**src/rtl/light_pkg.sv**
```systemverilog
// Shared types and constants for the light-line scan sequencer.
// Optional reverse scanning is enabled by defining LIGHT_SCAN_REVERSE_EN.
package light_pkg;

  localparam int SEL_W = 6;
  localparam logic [SEL_W-1:0] SEL_MAX = 6'd59;

  typedef enum logic [1:0] {
    ST_IDLE  = 2'd0,
    ST_RUN   = 2'd1,
    ST_PAUSE = 2'd2,
    ST_DONE  = 2'd3
  } state_t;

  // Next selector position, wrapping within 0..SEL_MAX in either direction.
  function automatic logic [SEL_W-1:0] sel_next(input logic [SEL_W-1:0] s,
                                                input logic down);
    if (down) return (s == '0) ? SEL_MAX : s - 6'd1;
    else      return (s == SEL_MAX) ? '0 : s + 6'd1;
  endfunction

endpackage

```
**src/rtl/light_prescaler.sv**
```systemverilog
// Step-rate prescaler: counts 0..PRESCALE-1 while run is high and emits a
// tick on the last count; clr forces the count to zero and wins over run.
module light_prescaler
  import light_pkg::*;
#(
  parameter int PRESCALE = 50000
) (
  input  logic clk,
  input  logic rst_n,
  input  logic run,
  input  logic clr,
  output logic tick
);

  localparam int CNT_W = (PRESCALE > 1) ? $clog2(PRESCALE) : 1;
  localparam logic [CNT_W-1:0] LAST = CNT_W'(PRESCALE - 1);

  logic [CNT_W-1:0] r_cnt;
  logic             w_last;

  assign w_last = (r_cnt == LAST);
  assign tick   = run && !clr && w_last;

  always_ff @(posedge clk or negedge rst_n) begin
    if (!rst_n) begin
      r_cnt <= '0;
    end else if (clr) begin
      r_cnt <= '0;
    end else if (run) begin
      r_cnt <= w_last ? '0 : r_cnt + 1'b1;
    end
  end

endmodule

```
**src/rtl/light_scan_sequencer.sv**
```systemverilog
// Light-line scan sequencer: steps a 0..59 selector at the prescaled rate with
// run/pause/step/abort control. Define LIGHT_SCAN_REVERSE_EN to add port dir.
module light_scan_sequencer
  import light_pkg::*;
#(
  parameter int PRESCALE = 50000
) (
  input  logic             clk,
  input  logic             rst_n,
  input  logic             start,
  input  logic             stop,
  input  logic             step,
  input  logic             loop,
`ifdef LIGHT_SCAN_REVERSE_EN
  input  logic             dir,
`endif
  output logic [SEL_W-1:0] sel,
  output logic             busy,
  output logic             done,
  output logic             wrap
);

  state_t           r_state;
  logic [SEL_W-1:0] r_sel;
  logic             r_busy;
  logic             r_done;
  logic             r_wrap;

  logic             w_tick;
  logic             w_run;
  logic             w_clr;
  logic             w_launch;
  logic             w_dir;
  logic             w_dir_in;
  logic [SEL_W-1:0] w_load_sel;
  logic [SEL_W-1:0] w_term;

  // A new sequence starts only from IDLE/DONE, and stop always dominates start.
  assign w_launch = ((r_state == ST_IDLE) || (r_state == ST_DONE)) && start && !stop;

`ifdef LIGHT_SCAN_REVERSE_EN
  logic r_dir;

  always_ff @(posedge clk or negedge rst_n) begin
    if (!rst_n) begin
      r_dir <= 1'b0;
    end else if (w_launch) begin
      r_dir <= dir;
    end
  end

  assign w_dir    = r_dir;
  assign w_dir_in = dir;
`else
  assign w_dir    = 1'b0;
  assign w_dir_in = 1'b0;
`endif

  assign w_load_sel = w_dir_in ? SEL_MAX : '0;
  assign w_term     = w_dir ? '0 : SEL_MAX;

  // Stop in RUN freezes the prescaler so the pending tick is discarded.
  assign w_run = (r_state == ST_RUN) && !stop;
  assign w_clr = (r_state == ST_IDLE) || (r_state == ST_DONE) ||
                 ((r_state == ST_PAUSE) && stop);

  light_prescaler #(
    .PRESCALE (PRESCALE)
  ) u_prescaler (
    .clk   (clk),
    .rst_n (rst_n),
    .run   (w_run),
    .clr   (w_clr),
    .tick  (w_tick)
  );

  always_ff @(posedge clk or negedge rst_n) begin
    if (!rst_n) begin
      r_state <= ST_IDLE;
      r_sel   <= '0;
      r_busy  <= 1'b0;
      r_done  <= 1'b0;
      r_wrap  <= 1'b0;
    end else begin
      r_done <= 1'b0;
      r_wrap <= 1'b0;
      case (r_state)
        ST_IDLE: begin
          if (w_launch) begin
            r_state <= ST_RUN;
            r_sel   <= w_load_sel;
            r_busy  <= 1'b1;
          end
        end
        ST_RUN: begin
          if (stop) begin
            r_state <= ST_PAUSE;
          end else if (w_tick) begin
            if ((r_sel == w_term) && !loop) begin
              r_state <= ST_DONE;
              r_busy  <= 1'b0;
              r_done  <= 1'b1;
            end else begin
              r_sel  <= sel_next(r_sel, w_dir);
              r_wrap <= (r_sel == w_term);
            end
          end
        end
        ST_PAUSE: begin
          if (stop) begin
            r_state <= ST_IDLE;
            r_sel   <= '0;
            r_busy  <= 1'b0;
          end else if (start) begin
            r_state <= ST_RUN;
          end else if (step) begin
            r_sel <= sel_next(r_sel, w_dir);
          end
        end
        ST_DONE: begin
          if (stop) begin
            r_state <= ST_IDLE;
            r_sel   <= '0;
          end else if (w_launch) begin
            r_state <= ST_RUN;
            r_sel   <= w_load_sel;
            r_busy  <= 1'b1;
          end
        end
        default: begin
          r_state <= ST_IDLE;
          r_sel   <= '0;
          r_busy  <= 1'b0;
        end
      endcase
    end
  end

  assign sel  = r_sel;
  assign busy = r_busy;
  assign done = r_done;
  assign wrap = r_wrap;

endmodule
```
**config.mk**
```make
export PLATFORM = ihp-sg13g2
export DESIGN_NAME = light_scan_sequencer
export DESIGN_NICKNAME = d
export VERILOG_FILES = /design/src/rtl/light_pkg.sv /design/src/rtl/light_prescaler.sv /design/src/rtl/light_scan_sequencer.sv
export SDC_FILE = /design/constraint.sdc
export NUM_CORES = 1
export LEC_CHECK = 0
export BUFFER_PORTS_ARGS = -buffer_cell sg13g2_buf_2
export CAP_MARGIN = 25
export CORE_MARGIN = 35
export CORE_UTILIZATION = 40
export CTS_BUF_LIST = sg13g2_buf_4 sg13g2_buf_8
export DETAILED_ROUTE_END_ITERATION = 8
export PLACE_DENSITY = 0.54
export SYNTH_ARGS = -nofsm -noshare
export SYNTH_HDL_FRONTEND = slang
export SYNTH_SLANG_ARGS = --single-unit
```
**constraint.sdc**
```tcl
create_clock -name clk -period 2.1 [get_ports clk]
set_input_delay 0.63 -clock clk [delete_from_list [all_inputs] [get_ports clk]]
set_output_delay 0.63 -clock clk [all_outputs]
set_load 0.05 [all_outputs]
```
-- Word-level counts from Yosys, hierarchy flattened
Index checks and enable logic that the tools add are counted.
- flip-flop bits (word level): 27
- input bits: 6
- output and inout bits: 9
- word-level logic and storage cells: 77
- add/sub/neg operators: 2
- equal/unequal tests: 16
- mux-type cells: 36
- reductions and logical operators: 17
- operators by type and width (kind ; number):
    two-way mux 6 bit ; 9
    two-way mux 16 bit ; 3
    case mux 6 bit (4 select lines) ; 1
    adder 16 x 1 -> 16 bit (second input constant) ; 1
    == test 16 bit (second input constant) ; 1
    two-way mux 1 bit ; 14
    two-way mux 2 bit ; 7
    AND reduction 5 bit ; 2
    inequality test 3 bit (second input constant) ; 3
    inequality test 2 bit (second input constant) ; 4
    case mux 2 bit (4 select lines) ; 1
    logical AND 1 bit ; 7
    adder 6 x 1 -> 6 bit (second input constant) ; 1
    == test 6 bit (second input constant) ; 1
    inequality test 3 x 2 -> 1 bit (second input constant) ; 2
    == test 2 bit (second input constant) ; 2
    inequality test 2 x 1 -> 1 bit (second input constant) ; 2
    case mux 1 bit (4 select lines) ; 1
    logical NOT 1 bit ; 3
    AND reduction 3 bit ; 1
    == test 2 x 1 -> 1 bit (second input constant) ; 1
    logical NOT 2 bit ; 1
    logical OR 1 bit ; 2
    nonzero test 2 bit ; 1

-- Depth between registers and ports, before layout
Gate-level depths: netlist (run 1).
- word-level depth: 9
- gate-level depth with buffers: 7
- depth with buffers taken out: 5

-- Cells and area by module
From an unflattened synthesis (run 1), not the netlist that was laid out.
- cells, all modules: 184
- area total of the unflattened synthesis: 2863.1 um^2
- by module, submodules not included (module ; instances ; cells an instance ; area an instance (um^2) ; seq. area each (um^2)):
    light_prescaler ; 1 ; 106 ; 1736.4 ; 783.8
    light_scan_sequencer ; 1 ; 78 ; 1126.7 ; 538.9

-- Worst setup path after synthesis (run 1)
OpenSTA, ideal clock, no wires.
- kind: input-to-reg
- from: in stop
- to: reg r_sel[4] (netlist: sel[4])
- setup time: 123 ps
- arrival: 1333 ps
- data required time: 1977 ps
- setup slack: 644 ps
- stages on the path: 6
- buffers on the path: 1
- cell sequence: buf_2 > inv_1 > a21oi_1 > nor2_1 > a221oi_1 > o21ai_1
- longest elaborated chain between the ends: 7
- elaborated cells on any way between the ends: 17
- those cells by class: 4 x eq/ne; 4 x mux; 9 x reduce/logical
- ends and longest elaborated chain (item ; line ; text):
    start: declaration ; light_scan_sequencer.sv:11 ; input logic stop,
    logical AND 1 bit ; light_scan_sequencer.sv:65 ; ((r_state == ST_PAUSE) && stop);
    logical OR 1 bit ; light_scan_sequencer.sv:64 ; assign w_clr = (r_state == ST_IDLE) || (r_state == ST_DONE) ||
    logical NOT 1 bit ; light_prescaler.sv:22 ; assign tick = run && !clr && w_last;
    logical AND 1 bit (2 in series) ; light_prescaler.sv:22 ;
    inequality test 2 x 1 -> 1 bit (no line) ; - ;
    AND reduction 5 bit (no line) ; - ;
    end signal: assignment ; light_scan_sequencer.sv:91 ; r_sel <= w_load_sel;
    end signal: assignment ; light_scan_sequencer.sv:104 ; r_sel <= sel_next(r_sel, w_dir);
    end signal: assignment ; light_scan_sequencer.sv:117 ; r_sel <= sel_next(r_sel, w_dir);
    end: declaration ; light_scan_sequencer.sv:24 ; logic [SEL_W-1:0] r_sel;
Parallel ways exist; a longest one is shown, timed or not.
A chain may end at the register's enable or synchronous reset.

-- Worst setup path after layout (run 1)
- from: in stop
- to: reg r_sel[5] (netlist: sel[5])
The elaborated chain is that of the path after synthesis.

==> impl_results.html, run 1 <==
<table>
<tr><th>Metric</th><th>Value</th></tr>
<tr><th colspan="2">STA</th></tr>
<tr><td>Pins over their fanout limit</td><td>0</td></tr>
<tr><td>Final hold violations</td><td>0</td></tr>
<tr><td>Max Clock Skew</td><td>approximately 0.0062 ns</td></tr>
<tr><td>Unrepaired setup endpoints after global routing</td><td>no</td></tr>
<tr><td>Worst Slack Setup Final</td><td>between 0.5 and 0.6 ns</td></tr>
<tr><td>Peak clock frequency supported by timing</td><td>between 600 and 700 MHz</td></tr>
<tr><td>Fin crit period</td><td>roughly 1.6 ns</td></tr>
<tr><td>Number of setup violations in the final report</td><td>0</td></tr>
<tr><td>Final total negative setup slack</td><td>0 ns</td></tr>
<tr><td>Total count of max-transition violations in the final report</td><td>0</td></tr>
<tr><td>Relative slew slack</td><td>0.828</td></tr>
<tr><td>Worst-margin pin slew</td><td>0.431 ns</td></tr>
<tr><td>Post-route fraction of the period consumed by the critical path</td><td>0.740</td></tr>
<tr><th colspan="2">GRT</th></tr>
<tr><td>Via count of the first global-routing pass</td><td>around 1.3k</td></tr>
<tr><td>Wire length of the first global-routing pass</td><td>approximately 7900 µm</td></tr>
<tr><td>Global routing usage summed across all routing layers</td><td>0.0290</td></tr>
<tr><td>Antenna violations before repair</td><td>0</td></tr>
<tr><td>Maximum number of pins on one net before global-route repair</td><td>9</td></tr>
<tr><td>Total global routing overflow</td><td>0</td></tr>
<tr><th colspan="2">Clocking</th></tr>
<tr><td>Hold Buf Count CTS</td><td>0</td></tr>
<tr><td>Clock latency at the later pin of the worst-skew pair</td><td>0.20 ns</td></tr>
<tr><td>Number of setup buffers added after CTS</td><td>0</td></tr>
<tr><td>Inserted Clock Buffers</td><td>5</td></tr>
<tr><td>Clock transition at the register clock pins on the worst setup and hold paths after CTS</td><td>0.05 ns</td></tr>
<tr><td>Root Buffer</td><td>buf_4</td></tr>
<tr><td>TritonCTS clock tree</td><td>built</td></tr>
<tr><td>CTS Buffer Depth</td><td>2</td></tr>
<tr><td>CTS resizes</td><td>0</td></tr>
<tr><td>Maximum level of the CTS H-tree</td><td>2</td></tr>
<tr><td>Sinks on Clock Net</td><td>27</td></tr>
<tr><th colspan="2">Detailed routing</th></tr>
<tr><td>Iteration-0 DRC count of the detailed router</td><td>43</td></tr>
<tr><td>Vias per cell</td><td>6.47</td></tr>
<tr><td>Total detailed-routing wirelength</td><td>5070 µm</td></tr>
<tr><td>Wirelength per Cell</td><td>25.0 µm</td></tr>
<tr><td>Number of detailed-route iterations in the first pass</td><td>4</td></tr>
<tr><td>Via count</td><td>about 1.3k</td></tr>
<tr><td>Post-route antenna net violation count</td><td>0</td></tr>
<tr><td>Number of remaining DRC errors</td><td>0</td></tr>
<tr><th colspan="2">Synthesis</th></tr>
<tr><td>Synthesized netlist net count</td><td>roughly 190</td></tr>
<tr><td>Compound-Gate Fraction of Synth Area</td><td>0.116</td></tr>
<tr><td>Warning count from the yosys run</td><td>1</td></tr>
<tr><td>Number of different library cells in the post-synthesis netlist</td><td>26</td></tr>
<tr><td>Mean instance size in the synthesized netlist</td><td>15.5 µm²</td></tr>
<tr><td>Dominant combinational cell family by area after synthesis</td><td>simple AND/OR/NAND/NOR gates</td></tr>
<tr><td>Area fraction in and, or, nand and nor cells after synthesis</td><td>0.307</td></tr>
<tr><td>Multiplexer share of the synthesized area</td><td>0.00650</td></tr>
<tr><td>Area fraction of the dominant cell type after synthesis</td><td>0.474</td></tr>
<tr><td>Gate count after technology mapping</td><td>180</td></tr>
<tr><td>Xor and xnor fraction of the mapped netlist area</td><td>0.0624</td></tr>
<tr><td>Register bit total from synthesis</td><td>27</td></tr>
<tr><td>Largest cells by area after synthesis</td><td>dfrbpq_1 (47%), nor2_1 (6.8%), o21ai_1 (6.5%), nand3_1 (5.2%), a221oi_1 (3.1%)</td></tr>
<tr><td>Leading register cell type out of synthesis</td><td>dfrbpq_1</td></tr>
<tr><td>Sequential cell area fraction in the yosys report</td><td>0.474</td></tr>
<tr><td>Largest area contributor in the synthesized netlist</td><td>dfrbpq_1</td></tr>
<tr><td>Cell area after synthesis</td><td>2790 µm²</td></tr>
<tr><th colspan="2">Finish</th></tr>
<tr><td>Layout cell share with drive strength beyond 1</td><td>0.108</td></tr>
<tr><td>Inserted Diodes</td><td>0</td></tr>
<tr><td>Number of nets in the layout</td><td>between 200 and 250</td></tr>
<tr><td>Non-Filler Instances</td><td>between 200 and 250</td></tr>
<tr><td>Most used cells in the layout excluding fill and tap cells</td><td>dfrbpq_1 (27), nor2_1 (26), o21ai_1 (20), nand3_1 (16), buf_2 (14)</td></tr>
<tr><td>Synth-to-Final Area Change</td><td>7.93%</td></tr>
<tr><td>Most common library cell in the layout ignoring fill and taps</td><td>dfrbpq_1</td></tr>
<tr><th colspan="2">Floorplanning</th></tr>
<tr><td>Starting density of the core</td><td>0.423</td></tr>
<tr><td>Area of the die</td><td>~24000 µm²</td></tr>
<tr><td>Cell Rows</td><td>21</td></tr>
<tr><td>Die H</td><td>roughly 150 µm</td></tr>
<tr><td>Core box area</td><td>between 6000 and 7000 µm²</td></tr>
<tr><td>Die span in x</td><td>between 150 and 200 µm</td></tr>
<tr><td>Tap cell count</td><td>0</td></tr>
<tr><td>Num ports</td><td>15</td></tr>
<tr><th colspan="2">Pwr</th></tr>
<tr><td>Pwr Density</td><td>between 300 and 400 nW/µm²</td></tr>
<tr><td>Leak Pwr</td><td>0.231 µW</td></tr>
<tr><td>Max rail drop VDD</td><td>0.00272 V</td></tr>
<tr><th colspan="2">Place</th></tr>
<tr><td>Post-Place Cells</td><td>~200</td></tr>
<tr><td>Weighted congestion reported at the end of routability-driven placement</td><td>about 0.48</td></tr>
<tr><td>Worst setup slack after placement</td><td>0.329 ns</td></tr>
<tr><td>Number of port buffers</td><td>14</td></tr>
<tr><td>Final HPWL from detailed placement</td><td>3970 µm</td></tr>
<tr><th colspan="2">Worst hold path</th></tr>
<tr><td>Tightest Hold Check Type</td><td>flop to flop</td></tr>
<tr><td>Hold-critical path depth</td><td>2</td></tr>
<tr><th colspan="2">Critical path</th></tr>
<tr><td>Setup crit start kind</td><td>input pin</td></tr>
<tr><td>Maximum net fanout on the critical path</td><td>7</td></tr>
<tr><td>Logic depth of the worst register-to-register path</td><td>5</td></tr>
<tr><td>Data arrival, critical path</td><td>around 1.6 ns</td></tr>
<tr><td>Family of cells with the greatest summed delay on the critical path</td><td>compound AO/OA/AOI/OAI gates</td></tr>
<tr><td>Slowest stage delay, CP</td><td>about 0.34 ns</td></tr>
<tr><td>Worst EP required</td><td>2.17 ns</td></tr>
<tr><td>Crit path capture type</td><td>flop</td></tr>
<tr><td>Standard cell with the maximum stage delay on the critical path</td><td>a221oi_1</td></tr>
<tr><td>Worst path cell trace</td><td>buf_2, buf_1, inv_1, o21ai_1, a221oi_1, a221oi_1, o21ai_1</td></tr>
<tr><td>Crit path depth</td><td>7</td></tr>
<tr><td>Critical path buffers and inverters</td><td>3</td></tr>
<tr><td>Critical path start-end classification</td><td>input pin to flop</td></tr>
<tr><th colspan="2">Outcome</th></tr>
<tr><td>Outcome</td><td>finished clean</td></tr>
<tr><th colspan="2">Run</th></tr>
<tr><td>Max-capacitance violation count</td><td>0</td></tr>
</table>
## final timing paths
kind / from / to / slack, ns
hold reg to reg: busy / busy / 0.33
max in group asynchronous: rst_n / u_prescaler.r_cnt[7] / 1.12
min in group asynchronous: rst_n / sel[4] / 0.66
hold / removal: busy / busy / 0.33
setup / recovery: stop / sel[5] / 0.55
setup reg to reg: u_prescaler.r_cnt[0] / sel[5] / 0.64
## cells by family after synthesis
logic type,Yosys count
buf+inv,15
xor+xnor,12
compound gates,32
mux,1
simple gates,93
flops,27
## flip-flops by register name (all words and copies together), names as in the netlist
signal	cells
sel	6
wrap	1
r_state	2
done	1
busy	1
u_prescaler.r_cnt	16
## synthesized netlist by cell type (2+ instances only)
master,number
nand4_1,4
nand2_1,11
nor3_1,5
xnor2_1,6
nand3b_1,2
nor2_1,26
nor4_2,2
buf_1,2
a21oi_1,6
buf_2,3
and3_1,4
xor2_1,6
and4_1,2
nand2b_1,8
nor4_1,4
nand3_1,16
inv_1,10
a221oi_1,6
or2_1,5
o21ai_1,20
dfrbpq_1,27
## layer usage
layer   up-vias  global-route usage  wire, µm
Metal5        -                   0         0
Metal3       13              0.0497      2320
Metal1      699                   -         -
Metal4        0                   0        49
Metal2      602              0.0678      2700
## per-stage QoR
stage	hold WS, ns	power [µW]	cell area, µm²	util
after global placement	0.315	872	2930	0.445
after detailed placement	0.308	872	2930	0.445
final	0.325	1060	3010	0.457
after CTS	0.325	1070	3010	0.457
after global routing	0.335	1100	3010	0.457
after floorplan	0.296	832	2790	-
## layout make-up
cell class,count,area [µm²]
inverters,10,54.4
multi-input cells,138,1370
clock buffers,5,72.6
repair buffers,22,185
flip-flops and latches,27,1320
clock inverters,1,5.44
fillers,416,3580
## power by group
part	internal, µW	switching, µW	total (µW)
clock	89.7	112	202
combinational	36.8	73.0	110
sequential	728	24.7	752
total	854	210	1060
## worst register-to-register path: stages, from the launching register on
cell,delay [ns]
dfrbpq_1,0.25
nand4_1,0.20
nor4_2,0.28
nand3_1,0.29
a221oi_1,0.23
o21ai_1,0.09
(Power assumes the default switching activity.)
==> inputs of run 2 (changes only) <==
PLACE_DENSITY = 0.57   (was 0.54)
clock period = 1.4 ns   (was 2.1 ns; I/O delays follow)
==> impl_results.html, run 2 (same netlist as run 1, synthesis figures left out) <==
<table>
<tr><th>Metric</th><th>Value</th></tr>
<tr><th colspan="2">Pwr</th></tr>
<tr><td>Leak Pwr</td><td>0.222 µW (was 0.231 µW)</td></tr>
<tr><td>Max rail drop VDD</td><td>0.00234 V (was 0.00272 V)</td></tr>
<tr><td>Power Total</td><td>1600 µW (was 1060 µW)</td></tr>
<tr><td>Pwr Density</td><td>510 nW/µm² (was 353 nW/µm²)</td></tr>
<tr><th colspan="2">Critical path</th></tr>
<tr><td>Crit path capture type</td><td>flop (unchanged)</td></tr>
<tr><td>Critical path start-end classification</td><td>flop to flop (was input pin to flop)</td></tr>
<tr><td>Worst path cell trace</td><td>buf_1, and4_1, nand3_1, nor4_1, or2_1, and3_1 (was buf_2, buf_1, inv_1, o21ai_1, a221oi_1, a221oi_1, o21ai_1)</td></tr>
<tr><td>Reg2Reg Launch Point</td><td>u_prescaler.r_cnt[0] (unchanged)</td></tr>
<tr><td>Destination of the worst register-to-register timing path</td><td>u_prescaler.r_cnt[11] (was sel[5])</td></tr>
<tr><td>Worst EP required</td><td>1.48 ns (was 2.17 ns)</td></tr>
<tr><td>Data arrival, critical path</td><td>1.33 ns (was 1.62 ns)</td></tr>
<tr><td>Family of cells with the greatest summed delay on the critical path</td><td>simple AND/OR/NAND/NOR gates (was compound AO/OA/AOI/OAI gates)</td></tr>
<tr><td>Slowest stage delay, CP</td><td>0.22 ns (was 0.34 ns)</td></tr>
<tr><td>Maximum net fanout on the critical path</td><td>6 (was 7)</td></tr>
<tr><td>Standard cell with the maximum stage delay on the critical path</td><td>and4_1 (was a221oi_1)</td></tr>
<tr><td>Setup crit start kind</td><td>flop (was input pin)</td></tr>
<tr><td>Logic depth of the worst register-to-register path</td><td>6 (was 5)</td></tr>
<tr><td>Register-to-register setup slack</td><td>0.14 ns (was 0.64 ns)</td></tr>
<tr><td>Critical path buffers and inverters</td><td>1 (was 3)</td></tr>
<tr><th colspan="2">Place</th></tr>
<tr><td>Number of port buffers</td><td>14 (unchanged)</td></tr>
<tr><td>Final HPWL from detailed placement</td><td>4210 µm (was 3970 µm)</td></tr>
<tr><td>Weighted congestion reported at the end of routability-driven placement</td><td>0.482 (was 0.477)</td></tr>
<tr><td>Cell area after placement</td><td>3050 µm² (was 2930 µm²)</td></tr>
<tr><th colspan="2">Detailed routing</th></tr>
<tr><td>Number of detailed-route iterations in the first pass</td><td>4 (unchanged)</td></tr>
<tr><td>Via count</td><td>1339 (was 1314)</td></tr>
<tr><td>Wire length on Metal2</td><td>2800 µm (was 2700 µm)</td></tr>
<tr><td>Wirelength per Cell</td><td>24.1 µm (was 25.0 µm)</td></tr>
<tr><td>Total detailed-routing wirelength</td><td>5250 µm (was 5070 µm)</td></tr>
<tr><td>Iteration-0 DRC count of the detailed router</td><td>96 (was 43)</td></tr>
<tr><td>Number of remaining DRC errors</td><td>0 (unchanged)</td></tr>
<tr><td>Vias per cell</td><td>6.14 (was 6.47)</td></tr>
<tr><td>Post-route antenna net violation count</td><td>0 (unchanged)</td></tr>
<tr><td>Metal4 wire length</td><td>110 µm (was 49 µm)</td></tr>
<tr><td>Length of routed Metal3 wiring</td><td>2340 µm (was 2320 µm)</td></tr>
<tr><th colspan="2">Finish</th></tr>
<tr><td>Synth-to-Final Area Change</td><td>12.7% (was 7.93%)</td></tr>
<tr><td>Number of nets in the layout</td><td>225 (was 210)</td></tr>
<tr><td>Register area</td><td>1320 µm² (unchanged)</td></tr>
<tr><td>Post-route core utilization</td><td>0.477 (was 0.457)</td></tr>
<tr><td>Multi-input combinational cell area</td><td>1370 µm² (unchanged)</td></tr>
<tr><td>Most flop-heavy register</td><td>u_prescaler.r_cnt (unchanged)</td></tr>
<tr><td>Most used cells in the layout excluding fill and tap cells</td><td>dfrbpq_1 (27), nor2_1 (26), buf_1 (21), o21ai_1 (20), nand3_1 (16) (was dfrbpq_1 (27), nor2_1 (26), o21ai_1 (20), nand3_1 (16), buf_2 (14))</td></tr>
<tr><td>Max reg flops</td><td>16 (unchanged)</td></tr>
<tr><td>Inserted Diodes</td><td>0 (unchanged)</td></tr>
<tr><td>Final cell area excluding filler cells</td><td>3140 µm² (was 3010 µm²)</td></tr>
<tr><td>Most common library cell in the layout ignoring fill and taps</td><td>dfrbpq_1 (unchanged)</td></tr>
<tr><td>Layout fillers</td><td>414 (was 416)</td></tr>
<tr><td>Layout cell share with drive strength beyond 1</td><td>0.110 (was 0.108)</td></tr>
<tr><th colspan="2">Floorplanning</th></tr>
<tr><td>Die H</td><td>154 µm (unchanged)</td></tr>
<tr><td>Core box area</td><td>6590 µm² (unchanged)</td></tr>
<tr><td>Cell Rows</td><td>21 (unchanged)</td></tr>
<tr><td>Num ports</td><td>15 (unchanged)</td></tr>
<tr><td>Tap cell count</td><td>0 (unchanged)</td></tr>
<tr><td>Die span in x</td><td>154 µm (unchanged)</td></tr>
<tr><td>Area of the die</td><td>23600 µm² (unchanged)</td></tr>
<tr><td>Starting density of the core</td><td>0.423 (unchanged)</td></tr>
<tr><th colspan="2">GRT</th></tr>
<tr><td>Total global routing overflow</td><td>0 (unchanged)</td></tr>
<tr><td>Antenna violations before repair</td><td>0 (unchanged)</td></tr>
<tr><td>Wire length of the first global-routing pass</td><td>8300 µm (was 7940 µm)</td></tr>
<tr><td>Global routing usage summed across all routing layers</td><td>0.0306 (was 0.0290)</td></tr>
<tr><td>Via count of the first global-routing pass</td><td>1359 (was 1275)</td></tr>
<tr><td>Maximum number of pins on one net before global-route repair</td><td>9 (unchanged)</td></tr>
<tr><th colspan="2">Outcome</th></tr>
<tr><td>Outcome</td><td>finished clean (unchanged)</td></tr>
<tr><th colspan="2">Clocking</th></tr>
<tr><td>CTS resizes</td><td>0 (unchanged)</td></tr>
<tr><td>TritonCTS clock tree</td><td>built (unchanged)</td></tr>
<tr><td>Inserted Clock Buffers</td><td>5 (unchanged)</td></tr>
<tr><td>Root Buffer</td><td>buf_4 (unchanged)</td></tr>
<tr><td>Clock transition at the register clock pins on the worst setup and hold paths after CTS</td><td>0.05 ns (about the same)</td></tr>
<tr><td>CTS Buffer Depth</td><td>2 (unchanged)</td></tr>
<tr><td>Clock latency at the later pin of the worst-skew pair</td><td>0.19 ns (was 0.20 ns)</td></tr>
<tr><td>Hold Buf Count CTS</td><td>0 (unchanged)</td></tr>
<tr><td>Maximum level of the CTS H-tree</td><td>2 (unchanged)</td></tr>
<tr><td>Number of setup buffers added after CTS</td><td>0 (unchanged)</td></tr>
<tr><td>Sinks on Clock Net</td><td>27 (unchanged)</td></tr>
<tr><th colspan="2">Worst hold path</th></tr>
<tr><td>Hold-critical path depth</td><td>2 (unchanged)</td></tr>
<tr><td>Tightest Hold Check Type</td><td>flop to flop (unchanged)</td></tr>
<tr><td>Launch instance of the worst min-delay path</td><td>u_prescaler.r_cnt[15] (was busy)</td></tr>
<tr><td>Endpoint of the worst hold-timing path</td><td>u_prescaler.r_cnt[15] (was busy)</td></tr>
<tr><th colspan="2">STA</th></tr>
<tr><td>Fin crit period</td><td>1.26 ns</td></tr>
<tr><td>Unrepaired setup endpoints after global routing</td><td>no (unchanged)</td></tr>
<tr><td>Peak clock frequency supported by timing</td><td>approximately 800 MHz</td></tr>
<tr><td>Final total negative setup slack</td><td>0 ns (unchanged)</td></tr>
<tr><td>Relative slew slack</td><td>0.868 (was 0.828)</td></tr>
<tr><td>Total count of max-transition violations in the final report</td><td>0 (unchanged)</td></tr>
<tr><td>Final hold violations</td><td>0 (unchanged)</td></tr>
<tr><td>Pins over their fanout limit</td><td>0 (unchanged)</td></tr>
<tr><td>Max Clock Skew</td><td>0.00519 ns (was 0.00624 ns)</td></tr>
<tr><td>WHS</td><td>0.331 ns (was 0.325 ns)</td></tr>
<tr><td>Worst-margin pin slew</td><td>0.331 ns (was 0.431 ns)</td></tr>
<tr><td>Post-route fraction of the period consumed by the critical path</td><td>0.898</td></tr>
<tr><td>Number of setup violations in the final report</td><td>0 (unchanged)</td></tr>
<tr><th colspan="2">Run</th></tr>
<tr><td>Max-capacitance violation count</td><td>0 (unchanged)</td></tr>
</table>
run 2: worst max path at each step:
stage	startpoint	endpoint	cells past startpoint
after floorplan	stop	sel[4]	6
after global placement	stop	sel[4]	8
after detailed placement	stop	u_prescaler.r_cnt[15]	7
after CTS	u_prescaler.r_cnt[2]	sel[5]	5
after global routing	u_prescaler.r_cnt[2]	sel[5]	6
final	u_prescaler.r_cnt[0]	u_prescaler.r_cnt[11]	6
run 2: power by group:
part | switching (µW) | total [µW] | internal (µW)
clock network | 159 | 294 | 134
registers | 25.6 | 1120 | 1090
logic | 127 | 191 | 64.3
run 2: metal layers:
metal,global-route usage,vias to the layer above,part of all wire
Metal2,0.0715,576,0.53
Metal5,0,-,0
Metal1,-,733,-
Metal4,0,0,0.021
Metal3,0.0527,30,0.45
run 2: stage by stage:
stage | std cells | worst slack (ns)
finish | 218 | 0.143
global route | 218 | 0.0256
CTS | 217 | 0.0942
detailed placement | 211 | 0.0918
global placement | 211 | 0.107
floorplan | 180 | 0.154
run 2: layout make-up:
cell class | count | share of cell area
multi-input combinational | 138 | 0.436
sequential | 27 | 0.421
timing repair buffer | 37 | 0.101
clock buffer | 5 | 0.0231
inverter | 10 | 0.0173
clock inverter | 1 | 0.00173
run 2: tightest hold or removal path, cell delays in order (launching register included):
cell and delay [ns]:
dfrbpq_1 0.20, nand2_1 0.04, nand3_1 0.05
==> inputs of run 3 (changes only) <==
SETUP_SLACK_MARGIN = 0.2   (was unset)
==> impl_results.html, run 3 (same netlist as run 1, synthesis figures left out) <==
<table>
<tr><th>Metric</th><th>Value</th></tr>
<tr><th colspan="2">Floorplanning</th></tr>
<tr><td>Cell Rows</td><td>21 (unchanged)</td></tr>
<tr><td>Die H</td><td>154 µm (unchanged)</td></tr>
<tr><td>Starting density of the core</td><td>0.423 (unchanged)</td></tr>
<tr><td>Tap cell count</td><td>0 (unchanged)</td></tr>
<tr><td>Num ports</td><td>15 (unchanged)</td></tr>
<tr><td>Die span in x</td><td>154 µm (unchanged)</td></tr>
<tr><td>Core box area</td><td>6590 µm² (unchanged)</td></tr>
<tr><td>Area of the die</td><td>23600 µm² (unchanged)</td></tr>
<tr><th colspan="2">Critical path</th></tr>
<tr><td>Logic depth of the worst register-to-register path</td><td>7 (was 6)</td></tr>
<tr><td>Data arrival, critical path</td><td>1.32 ns (was 1.33 ns)</td></tr>
<tr><td>Setup crit start kind</td><td>flop (unchanged)</td></tr>
<tr><td>Reg2Reg Launch Point</td><td>u_prescaler.r_cnt[0] (unchanged)</td></tr>
<tr><td>Startpoint of the most critical setup path</td><td>u_prescaler.r_cnt[0] (unchanged)</td></tr>
<tr><td>Crit path capture type</td><td>flop (unchanged)</td></tr>
<tr><td>Critical path start-end classification</td><td>flop to flop (unchanged)</td></tr>
<tr><td>Destination of the worst register-to-register timing path</td><td>sel[1] (was u_prescaler.r_cnt[11])</td></tr>
<tr><td>Maximum net fanout on the critical path</td><td>4 (was 6)</td></tr>
<tr><td>Register-to-register setup slack</td><td>0.16 ns (was 0.14 ns)</td></tr>
<tr><td>Worst EP required</td><td>1.47 ns (was 1.48 ns)</td></tr>
<tr><th colspan="2">STA</th></tr>
<tr><td>Final total negative setup slack</td><td>0 ns (unchanged)</td></tr>
<tr><td>Fin crit period</td><td>1.24 ns (was 1.26 ns)</td></tr>
<tr><td>Pins over their fanout limit</td><td>0 (unchanged)</td></tr>
<tr><td>Max Clock Skew</td><td>0.00620 ns (was 0.00519 ns)</td></tr>
<tr><td>Post-route fraction of the period consumed by the critical path</td><td>0.888 (was 0.898)</td></tr>
<tr><td>Relative slew slack</td><td>0.901 (was 0.868)</td></tr>
<tr><td>Number of setup violations in the final report</td><td>0 (unchanged)</td></tr>
<tr><td>Peak clock frequency supported by timing</td><td>804 MHz (was 795 MHz)</td></tr>
<tr><td>Unrepaired setup endpoints after global routing</td><td>yes (was no)</td></tr>
<tr><td>WHS</td><td>0.334 ns (was 0.331 ns)</td></tr>
<tr><td>Worst-margin pin slew</td><td>0.249 ns (was 0.331 ns)</td></tr>
<tr><td>Final hold violations</td><td>0 (unchanged)</td></tr>
<tr><td>Total count of max-transition violations in the final report</td><td>0 (unchanged)</td></tr>
<tr><th colspan="2">Detailed routing</th></tr>
<tr><td>Total detailed-routing wirelength</td><td>5350 µm (was 5250 µm)</td></tr>
<tr><td>Vias per cell</td><td>6.11 (was 6.14)</td></tr>
<tr><td>Number of detailed-route iterations in the first pass</td><td>4 (unchanged)</td></tr>
<tr><td>Post-route antenna net violation count</td><td>0 (unchanged)</td></tr>
<tr><td>Via count</td><td>1368 (was 1339)</td></tr>
<tr><td>Number of remaining DRC errors</td><td>0 (unchanged)</td></tr>
<tr><td>Wirelength per Cell</td><td>23.9 µm (was 24.1 µm)</td></tr>
<tr><td>Iteration-0 DRC count of the detailed router</td><td>78 (was 96)</td></tr>
<tr><th colspan="2">Worst hold path</th></tr>
<tr><td>Hold-critical path depth</td><td>2 (unchanged)</td></tr>
<tr><td>Launch instance of the worst min-delay path</td><td>busy (was u_prescaler.r_cnt[15])</td></tr>
<tr><td>Tightest Hold Check Type</td><td>flop to flop (unchanged)</td></tr>
<tr><td>Endpoint of the worst hold-timing path</td><td>busy (was u_prescaler.r_cnt[15])</td></tr>
<tr><th colspan="2">Finish</th></tr>
<tr><td>Final cell area excluding filler cells</td><td>3270 µm² (was 3140 µm²)</td></tr>
<tr><td>Most flop-heavy register</td><td>u_prescaler.r_cnt (unchanged)</td></tr>
<tr><td>Most used cells in the layout excluding fill and tap cells</td><td>nor2_1 (25), dfrbpq_1 (24), buf_1 (22), o21ai_1 (20), buf_2 (18) (was dfrbpq_1 (27), nor2_1 (26), buf_1 (21), o21ai_1 (20), nand3_1 (16))</td></tr>
<tr><td>Synth-to-Final Area Change</td><td>17.4% (was 12.7%)</td></tr>
<tr><td>Post-route core utilization</td><td>0.497 (was 0.477)</td></tr>
<tr><td>Max reg flops</td><td>16 (unchanged)</td></tr>
<tr><td>Layout cell share with drive strength beyond 1</td><td>0.192 (was 0.110)</td></tr>
<tr><td>Most common library cell in the layout ignoring fill and taps</td><td>nor2_1 (was dfrbpq_1)</td></tr>
<tr><td>Number of nets in the layout</td><td>231 (was 225)</td></tr>
<tr><td>Inserted Diodes</td><td>0 (unchanged)</td></tr>
<tr><th colspan="2">Place</th></tr>
<tr><td>Final HPWL from detailed placement</td><td>4090 µm (was 4210 µm)</td></tr>
<tr><td>Cell area after placement</td><td>2990 µm² (was 3050 µm²)</td></tr>
<tr><td>Weighted congestion reported at the end of routability-driven placement</td><td>0.478 (was 0.482)</td></tr>
<tr><td>Number of port buffers</td><td>14 (unchanged)</td></tr>
<tr><th colspan="2">Pwr</th></tr>
<tr><td>Leak Pwr</td><td>0.218 µW (was 0.222 µW)</td></tr>
<tr><td>Max rail drop VDD</td><td>0.00255 V (was 0.00234 V)</td></tr>
<tr><td>Pwr Density</td><td>502 nW/µm² (was 510 nW/µm²)</td></tr>
<tr><th colspan="2">GRT</th></tr>
<tr><td>Antenna violations before repair</td><td>0 (unchanged)</td></tr>
<tr><td>Via count of the first global-routing pass</td><td>1340 (was 1359)</td></tr>
<tr><td>Global routing usage summed across all routing layers</td><td>0.0300 (was 0.0306)</td></tr>
<tr><td>Total global routing overflow</td><td>0 (unchanged)</td></tr>
<tr><td>Maximum number of pins on one net before global-route repair</td><td>9 (unchanged)</td></tr>
<tr><td>Wire length of the first global-routing pass</td><td>8230 µm (was 8300 µm)</td></tr>
<tr><th colspan="2">Outcome</th></tr>
<tr><td>Outcome</td><td>finished clean (unchanged)</td></tr>
<tr><th colspan="2">Clocking</th></tr>
<tr><td>Hold Buf Count CTS</td><td>0 (unchanged)</td></tr>
<tr><td>Clock transition at the register clock pins on the worst setup and hold paths after CTS</td><td>0.05 ns (about the same)</td></tr>
<tr><td>Inserted Clock Buffers</td><td>5 (unchanged)</td></tr>
<tr><td>Maximum level of the CTS H-tree</td><td>2 (unchanged)</td></tr>
<tr><td>TritonCTS clock tree</td><td>built (unchanged)</td></tr>
<tr><td>Root Buffer</td><td>buf_4 (unchanged)</td></tr>
<tr><td>Sinks on Clock Net</td><td>27 (unchanged)</td></tr>
<tr><td>CTS Buffer Depth</td><td>2 (unchanged)</td></tr>
<tr><td>Clock latency at the later pin of the worst-skew pair</td><td>0.20 ns (was 0.19 ns)</td></tr>
<tr><th colspan="2">Run</th></tr>
<tr><td>Max-capacitance violation count</td><td>0 (unchanged)</td></tr>
</table>
-- run 3: changes by cell type in the layout (fill, tap and decap cells not counted), sizes merged --
cell,delta
buf,+6
-- run 3: per-stage QoR --
step	power, µW	setup slack (ns)	cells
finish	1640	0.157	224
global route	1700	0.0943	224
CTS	1620	0.194	218
detailed placement	1320	0.0447	204
global placement	1320	0.0449	204
floorplan	1250	0.209	180
-- run 3: repair_timing --
| item | 4_1_cts | 5_1_grt |
|---|---|---|
| setup buffers | 8 | 6 |
| pin swaps | 4 | 10 |
| gates resized for setup | 4 | 11 |
| gates cloned | 0 | 0 |
| setup endpoints to repair | 16 | 18 |
-- run 3: final cells by class --
type                       count  area, µm²
clock buffer                   5       72.6
clock inverter                 1       5.44
fill                         395       3320
inverter                      10       56.2
multi-input combinational    138       1440
sequential                    27       1330
timing repair buffer          43        376
-- run 3: worst max path at each step --
stage,cells past startpoint,to,slack (ns)
5_1_grt,6,sel[2],0.09
6_report,7,sel[1],0.16
3_5_place_dp,6,u_prescaler.r_cnt[11],0.04
3_3_place_gp,6,u_prescaler.r_cnt[11],0.04
4_1_cts,6,sel[2],0.19
2_1_floorplan,7,u_prescaler.r_cnt[11],0.21
-- run 3: report_power, final --
group / switching (µW) / internal, µW
sequential: 26.4 / 1090
clock: 162 / 134
combinational: 133 / 93.7
-- run 3: layer usage --
metal | global-route usage | vias to the layer above | routed length, µm
Metal3 | 0.0512 | 16 | 2390
Metal2 | 0.0708 | 607 | 2900
Metal4 | 0 | 0 | 57
Metal5 | 0 | - | 0
Metal1 | - | 745 | -
-- run 3: critical path, cell delays in order, from the launching register on --
cell      delay (ns)
dfrbpq_2        0.20
nand4_1         0.17
nor4_2          0.24
buf_1           0.13
buf_1           0.07
and4_1          0.19
o21ai_1         0.09
o21ai_1         0.04
